**config.mk**
```make
export PLATFORM = ihp-sg13g2
export DESIGN_NAME = banco_registradores_param
export DESIGN_NICKNAME = d
export VERILOG_FILES = /design/src/rtl/banco_registradores_param.sv
export SDC_FILE = /design/constraint.sdc
export NUM_CORES = 1
export LEC_CHECK = 0
export BUFFER_PORTS_ARGS = -buffer_cell sg13g2_buf_2
export CAP_MARGIN = 20
export CORE_MARGIN = 20
export CORE_UTILIZATION = 60
export DETAILED_ROUTE_END_ITERATION = 6
export PLACE_DENSITY = 0.79
export SLEW_MARGIN = 10
export SYNTH_ARGS = -nofsm -noshare
export SYNTH_HDL_FRONTEND = slang
export SYNTH_SLANG_ARGS = --single-unit
```
**constraint.sdc**
```tcl
create_clock -name clk -period 3.2 [get_ports clk]
set_input_delay 0 -clock clk [delete_from_list [all_inputs] [get_ports clk]]
set_output_delay 0 -clock clk [all_outputs]
set_load 0.03 [all_outputs]
```
**src/rtl/banco_registradores_param.sv**
```systemverilog
// banco_registradores_param
// Parametrised MIPS-style register file: NUM_REGS x LARGURA, two combinational
// read ports, one synchronous write port. After a synchronous reset a clear
// engine zeroes one register per cycle; Pronto rises when the walk is done.
// Optional build macro: REG_ZERO_FIXO_EN hardwires register 0 to zero.
module banco_registradores_param #(
    parameter  int LARGURA  = 32,
    parameter  int NUM_REGS = 32,
    parameter  int BYPASS   = 1,
    localparam int END_BITS = $clog2(NUM_REGS)
) (
    input  logic                clk,
    input  logic                reset,
    input  logic                RegWrite,
    input  logic [END_BITS-1:0] Numero_Reg1,
    input  logic [END_BITS-1:0] Numero_Reg2,
    input  logic [END_BITS-1:0] Numero_Reg_Escrita,
    input  logic [LARGURA-1:0]  Dado_escrita,
    output logic [LARGURA-1:0]  Valor_Reg1,
    output logic [LARGURA-1:0]  Valor_Reg2,
    output logic                Pronto
);

`ifdef REG_ZERO_FIXO_EN
    localparam bit ZERO_FIXO = 1'b1;
`else
    localparam bit ZERO_FIXO = 1'b0;
`endif

    // One extra bit so NUM_REGS itself fits when it is a power of two.
    localparam logic [END_BITS:0]   NUM_REGS_EXT = (END_BITS+1)'(NUM_REGS);
    localparam logic [END_BITS-1:0] ULTIMO       = END_BITS'(NUM_REGS - 1);

    typedef enum logic {
        LIMPA = 1'b0,
        ATIVO = 1'b1
    } estado_t;

    estado_t             estado_q, estado_d;
    logic [END_BITS-1:0] cont_q, cont_d;
    logic [LARGURA-1:0]  registradores [NUM_REGS];

    logic ativo;
    logic end1_ok, end2_ok, end_esc_ok;
    logic escrita_req;
    logic [LARGURA-1:0] leitura1, leitura2;

    assign ativo = (estado_q == ATIVO);
    assign Pronto = ativo;

    // Addresses at or above NUM_REGS only exist when NUM_REGS is not a power of two.
    assign end1_ok    = ({1'b0, Numero_Reg1}        < NUM_REGS_EXT);
    assign end2_ok    = ({1'b0, Numero_Reg2}        < NUM_REGS_EXT);
    assign end_esc_ok = ({1'b0, Numero_Reg_Escrita} < NUM_REGS_EXT);

    // A legal user write this cycle; drives both the array write and the bypass.
    assign escrita_req = ativo && RegWrite && end_esc_ok &&
                         !(ZERO_FIXO && (Numero_Reg_Escrita == '0));

    // State register and clear counter; reset restarts the walk from index 0.
    // NOTE: sequential state uses non-blocking assignments so every flop samples
    // pre-edge values regardless of block ordering.
    always_ff @(posedge clk) begin
        if (reset) begin
            estado_q <= LIMPA;
            cont_q   <= '0;
        end else begin
            estado_q <= estado_d;
            cont_q   <= cont_d;
        end
    end

    // Next state: LIMPA walks every index once, then hands over to ATIVO.
    // NOTE: defaults first so no path leaves a variable unassigned (no latch).
    always_comb begin
        estado_d = estado_q;
        cont_d   = cont_q;
        if (estado_q == LIMPA) begin
            cont_d = cont_q + END_BITS'(1);
            if (cont_q == ULTIMO) begin
                estado_d = ATIVO;
                cont_d   = '0;
            end
        end
    end

    // Storage: the clear engine owns the write port during LIMPA, the user in ATIVO.
    // NOTE: the array has no reset branch; it is zeroed by the clear engine so it
    // maps onto plain storage instead of NUM_REGS*LARGURA resettable flops.
    always_ff @(posedge clk) begin
        if (!reset) begin
            if (estado_q == LIMPA) begin
                registradores[cont_q] <= '0;
            end else if (escrita_req) begin
                registradores[Numero_Reg_Escrita] <= Dado_escrita;
            end
        end
    end

    // Read port 1: zero while clearing, out of range or hardwired zero; else bypass/array.
    always_comb begin
        leitura1 = '0;
        if (ativo && end1_ok && !(ZERO_FIXO && (Numero_Reg1 == '0))) begin
            if ((BYPASS != 0) && escrita_req && (Numero_Reg1 == Numero_Reg_Escrita)) begin
                leitura1 = Dado_escrita;
            end else begin
                leitura1 = registradores[Numero_Reg1];
            end
        end
    end

    // Read port 2: same rules as port 1, evaluated independently.
    always_comb begin
        leitura2 = '0;
        if (ativo && end2_ok && !(ZERO_FIXO && (Numero_Reg2 == '0))) begin
            if ((BYPASS != 0) && escrita_req && (Numero_Reg2 == Numero_Reg_Escrita)) begin
                leitura2 = Dado_escrita;
            end else begin
                leitura2 = registradores[Numero_Reg2];
            end
        end
    end

    assign Valor_Reg1 = leitura1;
    assign Valor_Reg2 = leitura2;

endmodule

```
==> impl_metrics.tcl, run 1 <==
set metrics [dict create \
    hold_viol 0 \
    cellPowerDensity_nw_per_um2 260 \
    rr_worst_depth 7 \
    hold_depth 5 \
    fp-row-count 114 \
    synth-xor-area-share 0.00179 \
    period_needed_ns 2.90 \
    clockBufferDepth 4 \
    cts_inserted_buffers 178 \
    synth-seq-area-share 0.445 \
    hp-start "RegWrite" \
    holdPathEnd "registradores[31][12]$_DFFE_PP_" \
    synth_mux_area_frac 0.173 \
    min_period_over_period 0.907 \
    reg2reg_slack_ns 0.74 \
    detail_route.first_pass.iterations 7 \
    cts_root_buffer "buf_16" \
    fmax_mhz 345 \
    switching_power_w 0.00515 \
    post-route-util 0.656 \
    antenna_found_initial 1 \
    worst_pin_slew_ns 0.816 \
    die_h_microns 475 \
    grt_overflow 0 \
    ant_nets 0 \
    drtIter0Drc 4451 \
    p_leak_nw 4870 \
    clock_skew_ns 0.0141 \
    dp.final_hpwl_microns 208000 \
    drv_cap 0 \
    post-cts-setup-buffer-count 0 \
    fillers 8407 \
    setup_viol 0 \
    p_clk_frac 0.386 \
    required_ns 3.20 \
    die_w_microns 475 \
    vias_per_cell 7.12 \
    routed_wl_microns 272000 \
    p_int_w 0.0267 \
    yosys.area.top_type_share 0.445 \
    detail_route.wl_per_cell_microns 39.7 \
    ios 115 \
    path_clk_slew_ns 0.03 \
    status "complete, but fails checks" \
    final_max_slew_viol_count 0 \
    irDropWorstVdd_v 0.00855 \
    yosys.area.top_type "dfrbpq_1" \
    grt_start_max_net_pins 17 \
    r2r-end "registradores[31][24]$_DFFE_PP_" \
    endpoint_kind "primary output" \
    arrival_ns 2.90 \
    synth_comb_area_leader "multiplexers" \
    synthDistinctLibCells 36 \
    grt_pass1_vias 46441 \
    maxSlewHeadroom 0.675 \
    numPortBuffers 114 \
    core-area_sq_um 187000 \
    pwr-share-comb 0.057 \
    htreeDepth 5 \
    synth_common_cells "1275 x o21ai_1, 1030 x dfrbpq_1, 704 x nand2_2" \
    ys_warn_count 1 \
    start_util 0.606 \
    taps 0 \
    violations "max-fanout violations" \
    clk-insertion-delay-late_ns 0.41 \
    synthToLayoutAreaGrowth_pct 8.20 \
    drc 0 \
    yosysMostFrequentCell "o21ai_1" \
    seq_power_share 0.557 \
    rr_startpoint "Pronto$_SDFF_PP0_" \
    synth_area_sq_um 113000 \
    start_kind "register" \
    path_max_fanout 8 \
    synth-simple-area-share 0.127 \
    grt_pass1_wl_microns 390000 \
    dieArea_sq_um 225000 \
    ys_top_cells_by_area "dfrbpq_1 45%, mux4_1 16%, o21ai_1 10%, buf_16 6.8%, nand2_2 6.8%" \
    nNetsFinal 6911 \
    netlist_instances 5303 \
    setup_tns_ns 0 \
    ys_ff_latch 1030 \
    swShare 0.162 \
    num_vias 48845 \
    synthFlopType "dfrbpq_1" \
    drive_gt1_frac 0.154 \
    hold_class "in -> reg" \
    drv_fanout 1 \
    cts_tree "done" \
    grt_util_all_layers 0.153 \
    clkSinkCount 1030 \
    gp_congestion 0.509 \
    synth_compound_area_frac 0.129 \
    rsz0062_at_grt "false" \
    syn_area_per_cell_sq_um 21.4 \
    path_class "reg -> out" \
]
cells in the final DEF, fill, tap and decap left out, types with 6 or more instances in the layout:
cell | synthesis | layout
and3_1 | 11 | 11
or2_1 | 8 | 8
dfrbpq_1 | 1030 | 1030
a221oi_1 | 74 | 74
xor2_1 | 11 | 11
nand2_1 | 431 | 431
nor2b_1 | 54 | 54
nand4_1 | 6 | 6
nor3_1 | 8 | 8
tiehi | 1 | 1030
nand3b_1 | 7 | 7
a22oi_1 | 32 | 32
nor2_2 | 7 | 7
inv_1 | 12 | 12
nor4_1 | 8 | 8
a21oi_1 | 148 | 148
buf_2 | 136 | 155
nand2b_1 | 156 | 156
nor2_1 | 45 | 45
and2_1 | 45 | 45
mux4_1 | 478 | 478
nand2_2 | 704 | 704
a21o_1 | 18 | 18
mux2_1 | 79 | 79
o21ai_1 | 1275 | 1275
buf_1 | 60 | 767
dlygate4sd3_1 | 0 | 35
buf_16 | 170 | 179
nand3_1 | 29 | 29
area by class of cell:
class	instances	area (sq um)	area share
clock inverter	1	7.26	0.0000592
inverter	14	79.8	0.000651
antenna	1	5.44	0.0000444
timing repair buffer	961	7610	0.0621
multi-input combinational	3646	48800	0.398
tie	1030	7480	0.0610
clock buffer	179	8120	0.0662
sequential	1030	50500	0.412
per-layer routing:
layer / up-vias / routed length [microns] / global-route usage
Metal2: 23358 / 130000 / 0.372
Metal3: 3015 / 115000 / 0.232
Metal1: 22416 / - / -
Metal5: - / 915 / 0.00121
Metal4: 56 / 27300 / 0.0203
stage by stage:
| step | area, sq um | total power (W) | cells | worst slack [ns] | hold WS (ns) |
|---|---|---|---|---|---|
| 4_1_cts | 123000 | 0.0317 | 6861 | 0.261 | 0.0342 |
| 3_5_place_dp | 114000 | 0.0196 | 6646 | 0.676 | 0.251 |
| 5_1_grt | 123000 | 0.0323 | 6861 | 0.126 | 0.0787 |
| 2_1_floorplan | 121000 | 0.0193 | 6332 | 1.70 | 0.112 |
| 6_report | 123000 | 0.0318 | 6862 | 0.298 | 0.158 |
| 3_3_place_gp | 114000 | 0.0196 | 6646 | 0.683 | 0.253 |
power by group through the flow:
| stage | logic, W | clock network [W] | registers (W) |
|---|---|---|---|
| floorplan | 0.00147 | 0 | 0.0178 |
| global placement | 0.00171 | 0 | 0.0179 |
| detailed placement | 0.00173 | 0 | 0.0179 |
| CTS | 0.00177 | 0.0122 | 0.0177 |
| global route | 0.00192 | 0.0127 | 0.0177 |
| finish | 0.00183 | 0.0123 | 0.0177 |
worst max-delay path: stages, from the launching register on:
cell and delay [ns]:
dfrbpq_1 0.23, buf_1 0.18, buf_1 0.17, nand4_1 0.63, buf_2 0.31, and3_1 0.11, a221oi_1 0.57, buf_2 0.27
sequential cells by signal, indices dropped and copies added (netlist names):
register,flops
cont_q,5
registradores,1024
Pronto,1
how the worst max path moves through the flow:
| stage | startpoint | endpoint | slack [ns] | depth (start not counted) |
|---|---|---|---|---|
| after CTS | Pronto$_SDFF_PP0_ | Valor_Reg2[8] | 0.26 | 7 |
| after floorplan | Pronto$_SDFF_PP0_ | registradores[27][31]$_DFFE_PP_ | 1.70 | 11 |
| after global placement | Numero_Reg2[2] | Valor_Reg2[8] | 0.68 | 13 |
| after detailed placement | Numero_Reg2[2] | Valor_Reg2[8] | 0.68 | 13 |
| after global routing | Pronto$_SDFF_PP0_ | Valor_Reg2[8] | 0.13 | 7 |
| final | Pronto$_SDFF_PP0_ | Valor_Reg2[8] | 0.30 | 7 |
cells by family after synthesis:
logic type,Yosys count
buf+inv,626
xor+xnor,14
other cells,1
simple gates,1528
mux,557
flops,1030
compound gates,1547
what timing repair did:
| item | CTS | global route |
|---|---|---|
| gates resized for setup | 0 | 0 |
| endpoints found under the hold margin | 138 | 0 |
| setup endpoints to repair | 0 | 0 |
| hold buffers | 35 | 0 |
Note: power is estimated with default switching activity, not from simulation.
==> run 2: changes to the inputs <==
--- a/config.mk
+++ b/config.mk
@@ -10,8 +10,8 @@
 export CORE_MARGIN = 20
 export CORE_UTILIZATION = 60
 export DETAILED_ROUTE_END_ITERATION = 6
+export GPL_ROUTABILITY_DRIVEN = 0
 export PLACE_DENSITY = 0.79
-export SLEW_MARGIN = 10
 export SYNTH_ARGS = -nofsm -noshare
 export SYNTH_HDL_FRONTEND = slang
 export SYNTH_SLANG_ARGS = --single-unit
==> constraint.sdc (replaced) <==
create_clock -name clk -period 3.2 [get_ports clk]
set_input_delay 0 -clock clk [delete_from_list [all_inputs] [get_ports clk]]
set_output_delay 0 -clock clk [all_outputs]
set_load 0.05 [all_outputs]
==> impl_metrics.tcl, run 2 (synthesis results as in run 1) <==
set metrics [dict create \
    status "complete, but fails checks" \
    violations "max-fanout violations" \
    p_leak_nw 4890 \
    post-cts-setup-buffer-count 0 \
    grt_start_max_net_pins 17 \
    clk-insertion-delay-late_ns 0.41 \
    clock_skew_ns 0.0105 \
    path_clk_slew_ns 0.02 \
    vias_per_cell 7.08 \
    mostFrequentLayoutCells "1275 x o21ai_1, 1030 x dfrbpq_1, 1030 x tiehi, 756 x buf_1, 704 x nand2_2" \
    die_w_microns 475 \
    holdWs_ns 0.0678 \
    cts_tree "done" \
    clkSinkCount 1030 \
    core-area_sq_um 187000 \
    dp.final_hpwl_microns 205000 \
    start_kind "register" \
    num_vias 48552 \
    final_max_slew_viol_count 0 \
    place_inst 6645 \
    start_util 0.606 \
    period_needed_ns 2.58 \
    wl_metal3_microns 112000 \
    cts_resized 0 \
    rsz0062_at_grt "false" \
    setup_viol 0 \
    cellPowerDensity_nw_per_um2 260 \
    fmax_mhz 388 \
    wl_metal4_microns 26200 \
    path_max_fanout 8 \
    fin_area_sq_um 123000 \
    clockBufferDepth 4 \
    taps 0 \
    endpoint_kind "primary output" \
    drive_gt1_frac 0.155 \
    grt_util_all_layers 0.151 \
    fin_cells 6857 \
    antenna_found_initial 1 \
    arrival_ns 2.58 \
    worst_pin_slew_ns 0.788 \
    detail_route.wl_per_cell_microns 39.3 \
    regMostFlops "registradores" \
    dieArea_sq_um 225000 \
    maxSlewHeadroom 0.686 \
    min_period_over_period 0.806 \
    placed_area_sq_um 114000 \
    numPortBuffers 114 \
    ios 115 \
    detail_route.first_pass.iterations 7 \
    hold_buffers 32 \
    drv_cap 0 \
    nNetsFinal 6907 \
    htreeDepth 5 \
    largest_reg_flops 1024 \
    path_class "reg -> out" \
    cts_root_buffer "buf_16" \
    synthToLayoutAreaGrowth_pct 8.19 \
    die_h_microns 475 \
    wirelength_metal2_microns 131000 \
    grt_overflow 0 \
    drc 0 \
    drv_fanout 1 \
    required_ns 3.20 \
    cts_inserted_buffers 178 \
    routed_wl_microns 270000 \
    grt_pass1_vias 46229 \
    final_common_cell "o21ai_1" \
    antenna_cells 0 \
    setup_tns_ns 0 \
    hold_class "in -> reg" \
    drtIter0Drc 4358 \
    hold_viol 0 \
    irDropWorstVdd_v 0.0182 \
    fp-row-count 114 \
    grt_pass1_wl_microns 387000 \
    ant_nets 0 \
]
==> run 2: cell count changes in the layout (fill, tap and decap cells not counted) <==
| cell | delta |
|---|---|
| antennanp | -1 |
| buf_1 | -11 |
| buf_2 | +6 |
| buf_4 | +3 |
| buf_8 | +1 |
| dlygate4sd3_1 | -3 |
==> run 2: path summary, 6_finish.rpt <==
check	from	endpoint	slack (ns)	cells after the start
setup / recovery	Pronto$_SDFF_PP0_	Valor_Reg2[23]	0.62	7
hold / removal	Dado_escrita[31]	registradores[27][31]$_DFFE_PP_	0.07	3
setup reg to reg	Pronto$_SDFF_PP0_	registradores[8][6]$_DFFE_PP_	0.75	7
hold reg to reg	registradores[14][20]$_DFFE_PP_	registradores[14][20]$_DFFE_PP_	0.29	2
==> run 2: report_power, final <==
part / total, W / internal, W / switching (W)
registers: 0.0177 / 0.0176 / 0.0000939
clock network: 0.0123 / 0.00814 / 0.00414
logic: 0.00183 / 0.000904 / 0.000924
total: 0.0318 / 0.0267 / 0.00516
==> run 2: final cells by class <==
class	instances	area [sq um]
tie cells	1030	7480
inverters	14	79.8
clock inverters	1	7.26
clock buffers	179	8120
fillers	8343	64400
repair buffers	957	7600
multi-input cells	3646	48800
flip-flops and latches	1030	50500
==> run 2: metal layers <==
| layer | part of all wire | global-route usage | vias up |
|---|---|---|---|
| Metal5 | 0.0017 | 0 | - |
| Metal4 | 0.097 | 0.0224 | 56 |
| Metal3 | 0.42 | 0.226 | 2892 |
| Metal2 | 0.48 | 0.372 | 23170 |
| Metal1 | - | - | 22434 |
==> run 2: per-stage QoR <==
step | total power [W] | utilization | setup slack (ns)
after floorplan | 0.0193 | - | 1.63
final | 0.0318 | 0.656 | 0.620
after global placement | 0.0196 | 0.609 | 0.854
after CTS | 0.0317 | 0.656 | 0.598
after detailed placement | 0.0196 | 0.609 | 0.784
after global routing | 0.0323 | 0.656 | 0.426
==> run 2: critical path: stages, from the launching register on <==
cell      delay [ns]
dfrbpq_1        0.24
buf_1           0.18
buf_1           0.25
buf_1           0.30
buf_1           0.31
o21ai_1         0.31
a21oi_1         0.33
buf_2           0.24
==> run 3: changes to the inputs <==
==> constraint.sdc (replaced) <==
create_clock -name clk -period 2.4 [get_ports clk]
set_input_delay 0 -clock clk [delete_from_list [all_inputs] [get_ports clk]]
set_output_delay 0 -clock clk [all_outputs]
set_load 0.05 [all_outputs]
==> impl_metrics.tcl, run 3 (synthesis results as in run 1) <==
set metrics [dict create \
    drc 0 \
    slowest_delay_ns 0.35 \
    arrival_ns 2.50 \
    grt_start_max_net_pins 17 \
    fin_cells 6935 \
    synthToLayoutAreaGrowth_pct 9.18 \
    largest_reg_flops 1024 \
    period_needed_ns 2.23 \
    numPortBuffers 114 \
    fp-row-count 114 \
    crit_chain "nand3b_1 -> mux2_1 -> and2_1 -> nand2_2 -> buf_4 -> buf_1 -> o21ai_1" \
    antenna_found_initial 0 \
    maxSlewHeadroom 0.767 \
    post-route-util 0.662 \
    setup_viol 0 \
    path_clk_slew_ns 0.03 \
    cts_root_buffer "buf_16" \
    clock_skew_ns 0.0102 \
    wl_metal3_microns 116000 \
    regMostFlops "registradores" \
    critPathLaunch "Pronto$_SDFF_PP0_" \
    endpoint_kind "register" \
    clkSinkCount 1030 \
    wl_metal4_microns 29900 \
    start_util 0.606 \
    drv_fanout 2 \
    min_period_over_period 0.930 \
    hold_viol 0 \
    clk-insertion-delay-late_ns 0.42 \
    final_common_cell "o21ai_1" \
    path_max_fanout 8 \
    cts_inserted_buffers 178 \
    num_vias 49242 \
    wirelength_metal2_microns 130000 \
    ant_nets 0 \
    core-area_sq_um 187000 \
    mostFrequentLayoutCells "1275 x o21ai_1, 1030 x tiehi, 1029 x dfrbpq_1, 704 x nand2_2, 689 x buf_1" \
    clockBufferDepth 4 \
    routed_wl_microns 278000 \
    taps 0 \
    final_max_slew_viol_count 0 \
    cp_slowest_cell "nand2_2" \
    grt_util_all_layers 0.155 \
    dieArea_sq_um 225000 \
    die_w_microns 475 \
    rr_startpoint "Pronto$_SDFF_PP0_" \
    setup_ws_ns 0.168 \
    drtIter0Drc 4436 \
    cts_tree "done" \
    grt_pass1_wl_microns 395000 \
    required_ns 2.67 \
    start_kind "register" \
    htreeDepth 5 \
    place_ws_ns 0.179 \
    ios 115 \
    top_layer "Metal5" \
    detail_route.first_pass.iterations 6 \
    violations "max-fanout violations" \
    detail_route.wl_per_cell_microns 40.0 \
    holdWs_ns 0.0722 \
    irDropWorstVdd_v 0.00868 \
    grt_pass1_vias 46550 \
    vias_per_cell 7.10 \
    status "complete, but fails checks" \
    drive_gt1_frac 0.173 \
    hold_class "in -> reg" \
    place_inst 6707 \
    rsz0062_at_grt "false" \
    hp-start "Dado_escrita[8]" \
    worst_pin_slew_ns 0.585 \
    setup_tns_ns 0 \
    grt_overflow 0 \
    p_leak_nw 4810 \
    dp.final_hpwl_microns 211000 \
    fmax_mhz 448 \
    drv_cap 0 \
    cellPowerDensity_nw_per_um2 344 \
    path_class "reg -> reg" \
    die_h_microns 475 \
    nNetsFinal 6973 \
]
-- run 3: cell types whose count changed in the layout (fill, tap and decap cells not counted) --
cell and change:
dlygate4sd3_1 -1, and4_1 -1, buf_8 +9, buf_4 +38, and4_2 +1, dfrbpq_1 -1, antennanp +12, dfrbpq_2 +1
buf_2 +87, buf_1 -67
-- run 3: worst max-delay path, delay by kind of cell, from the launching register on --
family | cells | cell delay [ns]
buf+inv | 2 | 0.46
compound gates | 1 | 0.15
simple gates | 3 | 0.95
flops | 1 | 0.23
mux | 1 | 0.29
-- run 3: routing by layer --
metal | track usage | vias up
Metal1 | - | 22589
Metal2 | 0.373 | 23308
Metal3 | 0.235 | 3222
Metal4 | 0.0256 | 123
Metal5 | 0.000784 | -
-- run 3: what timing repair did --
item / CTS / global route
hold buffers: 31 / 0
gates resized for setup: 6 / 3
pin swaps: 4 / 2
setup buffers: 4 / 1
endpoints found under the setup margin: 18 / 4
hold endpoints to repair: 148 / 0
-- run 3: worst paths after layout --
| path | cells past startpoint | slack, ns | end |
|---|---|---|---|
| min reg2reg | 2 | 0.29 | registradores[13][4]$_DFFE_PP_ |
| max reg2reg | 7 | 0.17 | registradores[11][24]$_DFFE_PP_ |
| min | 3 | 0.07 | registradores[17][8]$_DFFE_PP_ |
| max | 7 | 0.17 | registradores[11][24]$_DFFE_PP_ |
-- run 3: cell type report --
class,count,area (sq um)
Clock buffer,179,8120
Antenna cell,12,65.3
Sequential cell,1030,50500
Fill cell,8385,63300
Clock inverter,1,7.26
Multi-Input combinational cell,3646,48800
Timing Repair Buffer,1023,8650
Inverter,14,79.8
Tie cell,1030,7480
-- run 3: stage by stage --
stage          cell area, sq um  power [W]
6_report                 124000     0.0425
3_5_place_dp             115000     0.0262
3_3_place_gp             115000     0.0261
4_1_cts                  124000     0.0423
5_1_grt                  124000     0.0431
2_1_floorplan            121000     0.0257
-- run 3: where the power goes --
part / total [W] / switching (W) / internal (W)
registers: 0.0236 / 0.000130 / 0.0235
logic: 0.00248 / 0.00125 / 0.00123
clock network: 0.0164 / 0.00551 / 0.0109
total: 0.0425 / 0.00689 / 0.0356
